==> config.mk <==
export PLATFORM = asap7
export DESIGN_NAME = eater_control_sequencer
export DESIGN_NICKNAME = d
export VERILOG_FILES = /design/src/rtl/eater_pkg.sv /design/src/rtl/eater_microcode_rom.sv /design/src/rtl/eater_control_sequencer.sv
export SDC_FILE = /design/constraint.sdc
export NUM_CORES = 1
export LEC_CHECK = 0
export ABC_CLOCK_PERIOD_IN_PS = 263
export BUFFER_PORTS_ARGS = -buffer_cell BUFx2_ASAP7_75t_R
export CELL_PAD_IN_SITES_DETAIL_PLACEMENT = 1
export CELL_PAD_IN_SITES_GLOBAL_PLACEMENT = 1
export CORE_ASPECT_RATIO = 0.75
export CORE_MARGIN = 1.2
export CORE_UTILIZATION = 34
export CORNER = TC
export DETAILED_ROUTE_END_ITERATION = 8
export PLACE_DENSITY = 0.85
export SETUP_SLACK_MARGIN = 50.0
export SYNTH_ARGS = -nofsm -noshare
export SYNTH_HDL_FRONTEND = slang
export SYNTH_SLANG_ARGS = --single-unit
==> constraint.sdc <==
# times in ps, capacitances in fF
create_clock -name fastClk -period 263 [get_ports fastClk]
set_input_delay 52.6 -clock fastClk [delete_from_list [all_inputs] [get_ports fastClk]]
set_output_delay 52.6 -clock fastClk [all_outputs]
set_load 1 [all_outputs]
==> src/rtl/eater_pkg.sv <==
// Shared types and control-word bit positions for the eater core sequencer.
package eater_pkg;

    localparam int CW_WIDTH = 16;

    localparam int CW_HLT = 15;
    localparam int CW_MI  = 14;
    localparam int CW_RI  = 13;
    localparam int CW_RO  = 12;
    localparam int CW_IO  = 11;
    localparam int CW_II  = 10;
    localparam int CW_AI  = 9;
    localparam int CW_AO  = 8;
    localparam int CW_EO  = 7;
    localparam int CW_SU  = 6;
    localparam int CW_BI  = 5;
    localparam int CW_OI  = 4;
    localparam int CW_CE  = 3;
    localparam int CW_CO  = 2;
    localparam int CW_J   = 1;
    localparam int CW_FI  = 0;

    typedef logic [CW_WIDTH-1:0] cw_t;
    typedef logic [2:0]          step_t;

    typedef enum logic [3:0] {
        OP_NOP = 4'h0,
        OP_LDA = 4'h1,
        OP_ADD = 4'h2,
        OP_SUB = 4'h3,
        OP_STA = 4'h4,
        OP_LDI = 4'h5,
        OP_JMP = 4'h6,
        OP_JC  = 4'h7,
        OP_JZ  = 4'h8,
        OP_OUT = 4'hE,
        OP_HLT = 4'hF
    } opcode_t;

    typedef enum logic {
        S_RUN,
        S_HALT
    } seq_state_t;

    function automatic cw_t cw_bit(input int unsigned idx);
        return cw_t'(1) << idx;
    endfunction

endpackage

==> src/rtl/eater_microcode_rom.sv <==
// Combinational microcode table: (opcode, T-state, flags) -> 16-bit control word.
module eater_microcode_rom
    import eater_pkg::*;
(
    input  opcode_t i_opcode,
    input  step_t   i_step,
    input  logic    i_flag_c,
    input  logic    i_flag_z,
    output cw_t     o_ctrl_word
);

    always_comb begin
        o_ctrl_word = '0;
        case (i_step)
            3'd0: o_ctrl_word = cw_bit(CW_MI) | cw_bit(CW_CO);
            3'd1: o_ctrl_word = cw_bit(CW_RO) | cw_bit(CW_II) | cw_bit(CW_CE);
            3'd2: begin
                case (i_opcode)
                    OP_LDA, OP_ADD, OP_SUB, OP_STA:
                        o_ctrl_word = cw_bit(CW_IO) | cw_bit(CW_MI);
                    OP_LDI: o_ctrl_word = cw_bit(CW_IO) | cw_bit(CW_AI);
                    OP_JMP: o_ctrl_word = cw_bit(CW_IO) | cw_bit(CW_J);
                    OP_JC:  if (i_flag_c) o_ctrl_word = cw_bit(CW_IO) | cw_bit(CW_J);
                    OP_JZ:  if (i_flag_z) o_ctrl_word = cw_bit(CW_IO) | cw_bit(CW_J);
                    OP_OUT: o_ctrl_word = cw_bit(CW_AO) | cw_bit(CW_OI);
                    OP_HLT: o_ctrl_word = cw_bit(CW_HLT);
                    default: o_ctrl_word = '0;
                endcase
            end
            3'd3: begin
                case (i_opcode)
                    OP_LDA:         o_ctrl_word = cw_bit(CW_RO) | cw_bit(CW_AI);
                    OP_ADD, OP_SUB: o_ctrl_word = cw_bit(CW_RO) | cw_bit(CW_BI);
                    OP_STA:         o_ctrl_word = cw_bit(CW_AO) | cw_bit(CW_RI);
                    default:        o_ctrl_word = '0;
                endcase
            end
            3'd4: begin
                case (i_opcode)
                    OP_ADD:  o_ctrl_word = cw_bit(CW_EO) | cw_bit(CW_AI) | cw_bit(CW_FI);
                    OP_SUB:  o_ctrl_word = cw_bit(CW_EO) | cw_bit(CW_AI) | cw_bit(CW_SU)
                                         | cw_bit(CW_FI);
                    default: o_ctrl_word = '0;
                endcase
            end
            default: o_ctrl_word = '0;
        endcase
    end

endmodule

==> src/rtl/eater_control_sequencer.sv <==
// T-state sequencer: step counter, HLT latch and program-mode freeze around the microcode ROM.
module eater_control_sequencer
    import eater_pkg::*;
#(
    parameter bit EARLY_END = 1'b1,
    parameter int NUM_STEPS = 5
) (
    input  logic        fastClk,
    input  logic        rst,
    input  logic        step_en,
    input  logic        prog_mode,
    input  logic [3:0]  opcode,
    input  logic        flag_c,
    input  logic        flag_z,
    output logic [15:0] ctrl_word,
    output logic [2:0]  step,
    output logic        halted,
    output logic        instr_done
);

    localparam step_t LAST_STEP = step_t'(NUM_STEPS - 1);

    seq_state_t r_state, w_next_state;
    step_t      r_step,  w_next_step;
    logic       r_done,  w_next_done;

    opcode_t w_opcode;
    step_t   w_step_ahead;
    cw_t     w_cw_cur;
    cw_t     w_cw_ahead;

    assign w_opcode     = opcode_t'(opcode);
    assign w_step_ahead = step_t'(r_step + 3'd1);

    eater_microcode_rom u_rom_cur (
        .i_opcode    (w_opcode),
        .i_step      (r_step),
        .i_flag_c    (flag_c),
        .i_flag_z    (flag_z),
        .o_ctrl_word (w_cw_cur)
    );

    // Lookahead copy decides whether the remaining T-states are empty.
    eater_microcode_rom u_rom_ahead (
        .i_opcode    (w_opcode),
        .i_step      (w_step_ahead),
        .i_flag_c    (flag_c),
        .i_flag_z    (flag_z),
        .o_ctrl_word (w_cw_ahead)
    );

    always_ff @(posedge fastClk or posedge rst) begin
        if (rst) begin
            r_state <= S_RUN;
            r_step  <= '0;
            r_done  <= 1'b0;
        end else begin
            r_state <= w_next_state;
            r_step  <= w_next_step;
            r_done  <= w_next_done;
        end
    end

    always_comb begin
        w_next_state = r_state;
        w_next_step  = r_step;
        w_next_done  = 1'b0;
        if (prog_mode) begin
            w_next_state = S_RUN;
            w_next_step  = '0;
        end else if (step_en && r_state == S_RUN) begin
            // HLT takes priority over wrap so step parks on the HLT T-state.
            if (w_cw_cur[CW_HLT]) begin
                w_next_state = S_HALT;
            end else if (r_step == LAST_STEP || (EARLY_END && w_cw_ahead == '0)) begin
                w_next_step = '0;
                w_next_done = 1'b1;
            end else begin
                w_next_step = w_step_ahead;
            end
        end
    end

    always_comb begin
        ctrl_word = w_cw_cur;
        if (prog_mode)
            ctrl_word = '0;
        else if (r_state == S_HALT)
            ctrl_word = cw_bit(CW_HLT);
    end

    assign step       = r_step;
    assign halted     = (r_state == S_HALT);
    assign instr_done = r_done;

endmodule

After elaboration in Yosys (flattened, before gate mapping)
Cells that the tools add are included.
{ "totals": {"out_inout_bits": 21, "reg_bits": 5, "in_bits": 10} }
{ "classes": {"muxes": 20, "reduce_logical": 11, "eq_ne": 19, "bitwise": 1, "addsub": 1} }
{ "ops": {"columns": ["operator", "count"], "rows": [
  ["$pmux 16 s5", 2],
  ["$pmux 16 s7", 1],
  ["$pmux 14 s3", 1],
  ["$mux 16", 2],
  ["$mux 12", 2],
  ["$pmux 10 s2", 1],
  ["$eq 4x3->1 const B", 4],
  ["$logic_not 16->1", 1],
  ["$eq 3x2->1 const B", 4],
  ["$eq 4x4->1 const B", 3],
  ["$mux 3", 4],
  ["$eq 4x2->1 const B", 2],
  ["$mux 1", 7],
  ["$eq 3x1->1 const B", 2],
  ["$eq 3x3->1 const B", 2],
  ["$logic_not 3->1", 2],
  ["$eq 4x1->1 const B", 1],
  ["$reduce_and 2->1", 2],
  ["$reduce_bool 2->1", 2],
  ["$reduce_or 4->1", 1],
  ["$add 3x1->3 const B", 1],
  ["$ne 2x2->1 const B", 1],
  ["$reduce_or 2->1", 1],
  ["$logic_and 1x1->1", 1],
  ["2 further kinds", 2]
]} }

Longest topological paths before layout
Gate-level depths: netlist (run 1).
{ "logic_depth": {"word_depth": 10, "depth_mapped": 6, "ltp_nobuf": 5} }

Modules after synthesis
Synthesis (run 1) repeated with hierarchy kept, for this count alone.
{ "hier_totals": {"hier_cells": 150, "area_unflattened_um2": 15.644} }
{ "by_module_without_submodules": {"columns": ["module", "cells_each", "n_inst", "area_each_um2"], "rows": [
  ["eater_microcode_rom", 48, 2, 4.797],
  ["eater_control_sequencer", 54, 1, 6.051]
]} }

Worst setup path before layout (run 1)
OpenSTA, ideal clock, no wires.
{ "synth_path": {"kind": "reg-to-output", "startpoint": "reg r_step[0] (netlist: step[0])", "endpoint": "out ctrl_word[8]", "stages_incl_launch_ff": 7, "path_buffers": 1, "t_arrival_ps": 215.5, "slack_ps": -5.1, "required_ps": 210.4, "path_cell_list": "DFFASRHQNx1 BUFx12f INVx8 AND3x2 AND4x1 AND3x4 OR2x6"} }
{ "synth_via": {"elab_chain_cells": 4} }
{ "synth_rtl": {"columns": ["element", "line", "text"], "rows": [
  ["start: declaration", "eater_control_sequencer.sv:24", "step_t r_step, w_next_step;"],
  ["start signal: assignment", "eater_control_sequencer.sv:59", "r_step <= w_next_step;"],
  ["$eq 3x3->1, or another cell as far along", "eater_microcode_rom.sv:14", "case (i_step)"],
  ["$pmux 16 s5 (*)", "eater_microcode_rom.sv:14", null],
  ["$mux 16 (*)", "eater_control_sequencer.sv:88", "else if (r_state == S_HALT)"],
  ["$mux 16 (*)", "eater_control_sequencer.sv:86", "if (prog_mode)"],
  ["end: declaration", "eater_control_sequencer.sv:15", "output logic [15:0] ctrl_word,"]
]} }
Every way passes the cells marked *; elsewhere a longest branch is shown, timed or not.

Worst setup path after layout (run 1)
{ "layout_path": {"startpoint": "reg r_step[1] (netlist: step[1])", "endpoint": "out ctrl_word[8]"} }
The elaborated chain is that of the path after synthesis.

==> results.toml, run 1 <==
[status]
status = "finished, violations left"
violations = "negative setup slack"

[global_route]
grt_use_m2 = 0.149
top_usage_layer = "M3"
grt_pass1_vias = 1170
grt_pass1_wl_um = 628
grt_start_max_net_pins = 13
grt_usage = 0.0715
groute.layer.m3.usage = 0.159
grt_overflow = 0
use_m4 = 0.0186

[pwr]
peakVddDrop_uv = 1590
seqPwrFrac = 0.160
p_switching_uw = 36.8
p_clk_frac = 0.257
p_int_uw = 61.4
powerDensity_nw_per_um2 = 5180
swShare = 0.375
comb_power_share = 0.583
p_leak_uw = 0.0221

[timing]
drv_slew = 0
finalHoldViolCount = 0
period_share = 1.22
skew_ps = 2.22
min_period_ps = 320
worst_slack_ps = -56.9
worstMarginPinSlew_ps = 64.7
slew_headroom = 0.798
setup_violations = 19
grt_setup_unrepaired = "yes"
max_freq_mhz = 3130

[synthesis]
syn_avg_cell_area_sq_um = 0.120
yosysWarnings = 1
synth_area_sq_um = 11.5
yosysSeqAreaShare = 0.164
postSynthCellCount = 96
ys_seq_elements = 5
synthDistinctLibCells = 35
synthTopCellsByArea = "DFFASRHQNx1 16%, AND3x1 6.1%, AND4x1 5.3%"
yosys.area.top_type = "DFFASRHQNx1"
synthDominantCellAreaShare = 0.164

[worst_setup_path]
r2r_end = "step[1]$_DFFE_PP0P_"
slowest_stage = "DFFASRHQNx1"
path_cells = "INVx8, AND3x4, AND4x1, AND3x4, OR2x6, BUFx6f"
r2r_slack_ps = -32
r2r_cells = 10
worst_path_dominant_cell_family = "simple AND/OR/NAND/NOR gates"
crit_top_cell = "AND3x4"
critPathBufInv = 2
cp_max_fo = 5
setup.worst_path.start_class = "register"
reg2reg_from = "step[1]$_DFFE_PP0P_"
cp_data_required_time_ps = 210
arrival_ps = 267
cpPeakStageDelay_ps = 83
end_kind = "output port"
path_class = "reg -> out"

[routing]
viasPerCell = 6.26
wl_per_cell_um = 2.04
drt_iter0_markers = 13
first_pass_iters = 2
vias = 1246
drc = 0
postRouteWirelength_um = 405
postRouteAntennaNets = 0

[die]
start_util = 0.357
die_area_sq_um = 67.9
die_y_um = 7.44
num_rows = 18
core_region_area_sq_um = 32.3
io_pins = 31
die_x_um = 9.13

[clock_network]
numClockSinks = 5
cts_buffers = 3
cts_root_buf = "BUFx2"
clock_path_buffers = 2
hold_buffers = 0
clk_pin_slew_ps = 14
clk_latency_ps = 36
tritoncts = "built"
htreeDepth = 1

[worst_hold_path]
hold_class = "in -> async"

[place]
place_ws_ps = -16.4
placed_area_sq_um = 16.0
place.port_buffers = 30
place_congestion = 0.500
dp_hpwl_um = 290

[layout]
nets = 174
num_antenna_cells = 0
layout-drive-gt1-share = 0.613
postLayoutCoreUtil = 0.587
syn_to_final_growth_pct = 64.3
final_area_sq_um = 19.0

[flow_run]
cap_violations = 0
[worst max path at each step]
stage / from / end / cells after the start
CTS: step[1]$_DFFE_PP0P_ / ctrl_word[8] / 6
finish: step[1]$_DFFE_PP0P_ / ctrl_word[8] / 6
floorplan: step[0]$_DFFE_PP0P_ / ctrl_word[8] / 6
global route: step[1]$_DFFE_PP0P_ / ctrl_word[8] / 6
global placement: step[1]$_DFFE_PP0P_ / ctrl_word[8] / 6
detailed placement: step[1]$_DFFE_PP0P_ / ctrl_word[8] / 6
[metrics by stage]
stage / total power (uW) / hold WS (ps) / std cells / setup TNS, ps
finish: 98.2 / 22.9 / 199 / -608
global route: 102 / 23.2 / 199 / -706
CTS: 95.2 / 23.2 / 196 / -510
detailed placement: 60.5 / 62.0 / 178 / -44.4
global placement: 59.4 / 61.6 / 178 / -24.9
floorplan: 48.6 / 42.1 / 100 / 0
[cell usage after synthesis, drive strengths merged]
cell	n
AO32	3
OR2	2
AOI21	1
OA211	1
INV	14
AND5	2
OAI21	3
TIEHI	1
AND2	7
AOI22	1
AND4	7
OR3	5
NOR2	4
OA21	3
AO22	3
BUF	9
DFFASRHQN	5
AO31	1
NAND2	5
AND3	10
OA31	1
AOI211	1
AO21	7
[flip-flops by register name, indices dropped and copies added, names as in the netlist]
| register | count |
|---|---|
| step | 3 |
| halted | 1 |
| instr_done | 1 |
[per-layer routing]
layer,vias to the layer above,routed length [um]
M5,0,12
M4,18,32
M1,466,-
M3,72,203
M7,-,0
M2,690,158
M6,0,0
[power groups by stage]
stage / Sequential, uW / Combinational, uW / Clock (uW)
after floorplan: 15.4 / 33.2 / 0
after global placement: 15.9 / 43.4 / 0
after detailed placement: 16.0 / 44.5 / 0
after CTS: 15.7 / 54.5 / 24.9
after global routing: 15.8 / 59.6 / 26.5
final: 15.7 / 57.2 / 25.3
[repair_timing]
item                                    in CTS  in global routing
pin swaps                                   10                  4
setup buffers                               14                  3
endpoints found under the setup margin      23                 24
resized for setup                           32                  4
[final cells by class]
| cell class | instances | area, sq um |
|---|---|---|
| inverters | 14 | 0.875 |
| tie cells | 5 | 0.219 |
| flip-flops and latches | 5 | 1.90 |
| multi-input cells | 67 | 7.90 |
| well taps | 36 | 1.05 |
| repair buffers | 68 | 6.72 |
| fillers | 259 | 13.3 |
| clock buffers | 4 | 0.292 |
[logic make-up after synthesis]
kind of cell    count (synthesis)  share of synthesized area
simple gates                   42                      0.393
compound gates                 25                      0.263
buf+inv                        23                      0.176
flops                           5                      0.164
other cells                     1                    0.00379
[cells in the final DEF, fill, tap and decap left out, types with 2 or more instances in the layout]
| cell type | netlist | routed |
|---|---|---|
| AND2x2 | 6 | 3 |
| AND2x4 | 1 | 4 |
| AND3x1 | 8 | 8 |
| AND3x4 | 1 | 2 |
| AND4x1 | 6 | 6 |
| AND5x2 | 2 | 2 |
| AO21x1 | 7 | 7 |
| AO22x1 | 2 | 2 |
| AO32x1 | 3 | 3 |
| BUFx2 | 3 | 17 |
| BUFx3 | 0 | 40 |
| BUFx6f | 4 | 13 |
| DFFASRHQNx1 | 5 | 5 |
| INVx1 | 10 | 9 |
| INVx2 | 2 | 2 |
| INVx8 | 2 | 2 |
| NAND2x1 | 5 | 5 |
| NOR2x1 | 3 | 2 |
| NOR2x2 | 1 | 2 |
| OA21x2 | 3 | 3 |
| OAI21x1 | 3 | 3 |
| OR3x1 | 5 | 5 |
| TIEHIx1 | 1 | 5 |
(Power assumes the default switching activity.)
==> run 2, diff against run 1 <==
--- a/config.mk
+++ b/config.mk
@@ -14,8 +14,9 @@
 export CORE_UTILIZATION = 34
 export CORNER = TC
 export DETAILED_ROUTE_END_ITERATION = 8
-export PLACE_DENSITY = 0.85
+export PLACE_DENSITY = 0.75
 export SETUP_SLACK_MARGIN = 50.0
+export SKIP_LAST_GASP = 1
 export SYNTH_ARGS = -nofsm -noshare
 export SYNTH_HDL_FRONTEND = slang
 export SYNTH_SLANG_ARGS = --single-unit
==> run 2 against run 1 <==
  * The run still ends with negative setup slack unresolved
  * Clock-buffer cell count stayed put
  * Sequential share of layout area about the same
  * Sequential power about the same
  * Critical endpoint unchanged
==> results.toml, run 2 (synthesis results as in run 1) <==
[status]
status = "finished, violations left"
violations = "negative setup slack"

[timing]
period_share = 1.20
min_period_ps = 315
grt_setup_unrepaired = "yes"
setup_violations = 18
skew_ps = 2.03
drv_slew = 0
worstMarginPinSlew_ps = 62.6
worst_slack_ps = -51.7
max_freq_mhz = 3180
setup_tns_ps = -500
hold_ws_ps = 23.2
finalHoldViolCount = 0
slew_headroom = 0.804

[worst_setup_path]
cpPeakStageDelay_ps = 82
path_class = "reg -> out"
arrival_ps = 262
cp_data_required_time_ps = 210
cp_max_fo = 4
end_kind = "output port"
setup.worst_path.start_class = "register"
path_cells = "INVx8, AND3x4, AND4x1, AND3x4, OR2x6, BUFx6f"
critPathBufInv = 2
worst_path_dominant_cell_family = "simple AND/OR/NAND/NOR gates"
slowest_stage = "DFFASRHQNx1"
crit_top_cell = "AND3x4"

[layout]
largest_reg_flops = 3
fill_cells = 259
layout-drive-gt1-share = 0.623
layout_commonest_cell = "BUFx3"
mostFrequentLayoutCells = "37 x BUFx3, 18 x BUFx2, 14 x BUFx6f"
num_antenna_cells = 0
syn_to_final_growth_pct = 65.1
nets = 173

[clock_network]
clk_latency_ps = 36
clk_pin_slew_ps = 13
hold_buffers = 0
clock_path_buffers = 2
htreeDepth = 1
cts_buffers = 3
tritoncts = "built"
numClockSinks = 5
cts_root_buf = "BUFx2"

[routing]
first_pass_iters = 4
drc = 0
postRouteWirelength_um = 417
viasPerCell = 6.23
vias = 1234
postRouteAntennaNets = 0
drt_iter0_markers = 20
wl_per_cell_um = 2.11

[place]
place_congestion = 0.502
place.port_buffers = 30
dp_hpwl_um = 269

[pwr]
powerDensity_nw_per_um2 = 5130
peakVddDrop_uv = 1550
p_leak_uw = 0.0224
totalPowerFinal_uw = 97.6

[die]
num_rows = 18
start_util = 0.357
die_area_sq_um = 67.9
core_region_area_sq_um = 32.3
die_x_um = 9.13
io_pins = 31
die_y_um = 7.44

[worst_hold_path]
hold_class = "in -> async"

[global_route]
grt_pass1_vias = 1147
grt_usage = 0.0678
grt_pass1_wl_um = 602
grt_overflow = 0
grt_start_max_net_pins = 12

[flow_run]
cap_violations = 0
==> run 2: layer usage <==
metal  wire, um  GRT usage  vias to the layer above
M7            0          0                        -
M6            0          0                        0
M5           13     0.0179                        0
M4           30     0.0157                       19
M3          201      0.136                       77
M2          172      0.157                      674
M1            -          -                      464
==> run 2: metrics by stage <==
stage	setup slack (ps)	instances	instance area, sq um	utilization
after floorplan	5.19	100	12.2	-
after global placement	-8.79	175	15.7	0.487
after detailed placement	-11.9	175	15.7	0.487
after CTS	-46.8	193	18.4	0.569
after global routing	-57.9	198	19.0	0.590
final	-51.7	198	19.0	0.590
==> run 2: layout make-up <==
cell class / instances / area [sq um] / share of cell area
sequential: 5 / 1.90 / 0.0995
inverter: 14 / 0.875 / 0.0459
clock buffer: 4 / 0.292 / 0.0153
tap: 36 / 1.05 / 0.0551
multi-input combinational: 67 / 8.03 / 0.422
timing repair buffer: 67 / 6.68 / 0.351
tie: 5 / 0.219 / 0.0115
==> run 2: worst register-to-register path, stage by stage, from the launching register on <==
cell	delay (ps)
DFFASRHQNx1	80
INVx8	13
AND3x4	30
BUFx6f	17
BUFx6f	15
BUFx6f	16
BUFx6f	16
AOI22x1	18
AND4x1	33
AO22x2	25
==> run 2: power by group <==
| group | leakage, uW | switching, uW | total (uW) | internal, uW |
|---|---|---|---|---|
| sequential | 0.000729 | 0.970 | 15.7 | 14.7 |
| clock | 0.000273 | 9.72 | 24.9 | 15.2 |
| combinational | 0.0214 | 26.1 | 57.0 | 30.9 |
==> run 2: what timing repair did <==
action | CTS | global route
pin swaps | 8 | 8
gates cloned | 0 | 0
resized for setup | 31 | 6
setup buffers | 14 | 5
setup endpoints to repair | 23 | 24
==> run 2: path summary, 6_finish.rpt <==
| path | start | endpoint | slack [ps] | cells after the start |
|---|---|---|---|---|
| setup / recovery | step[1]$_DFFE_PP0P_ | ctrl_word[8] | -52 | 6 |
| hold / removal | rst | step[1]$_DFFE_PP0P_ | 23 | 2 |
| setup reg to reg | step[1]$_DFFE_PP0P_ | step[1]$_DFFE_PP0P_ | -16 | 9 |
| hold reg to reg | halted$_DFFE_PP0P_ | halted$_DFFE_PP0P_ | 89 | 2 |
| max in group asynchronous | rst | step[0]$_DFFE_PP0P_ | 227 | 2 |
| min in group fastClk | step_en | halted$_DFFE_PP0P_ | 42 | 2 |
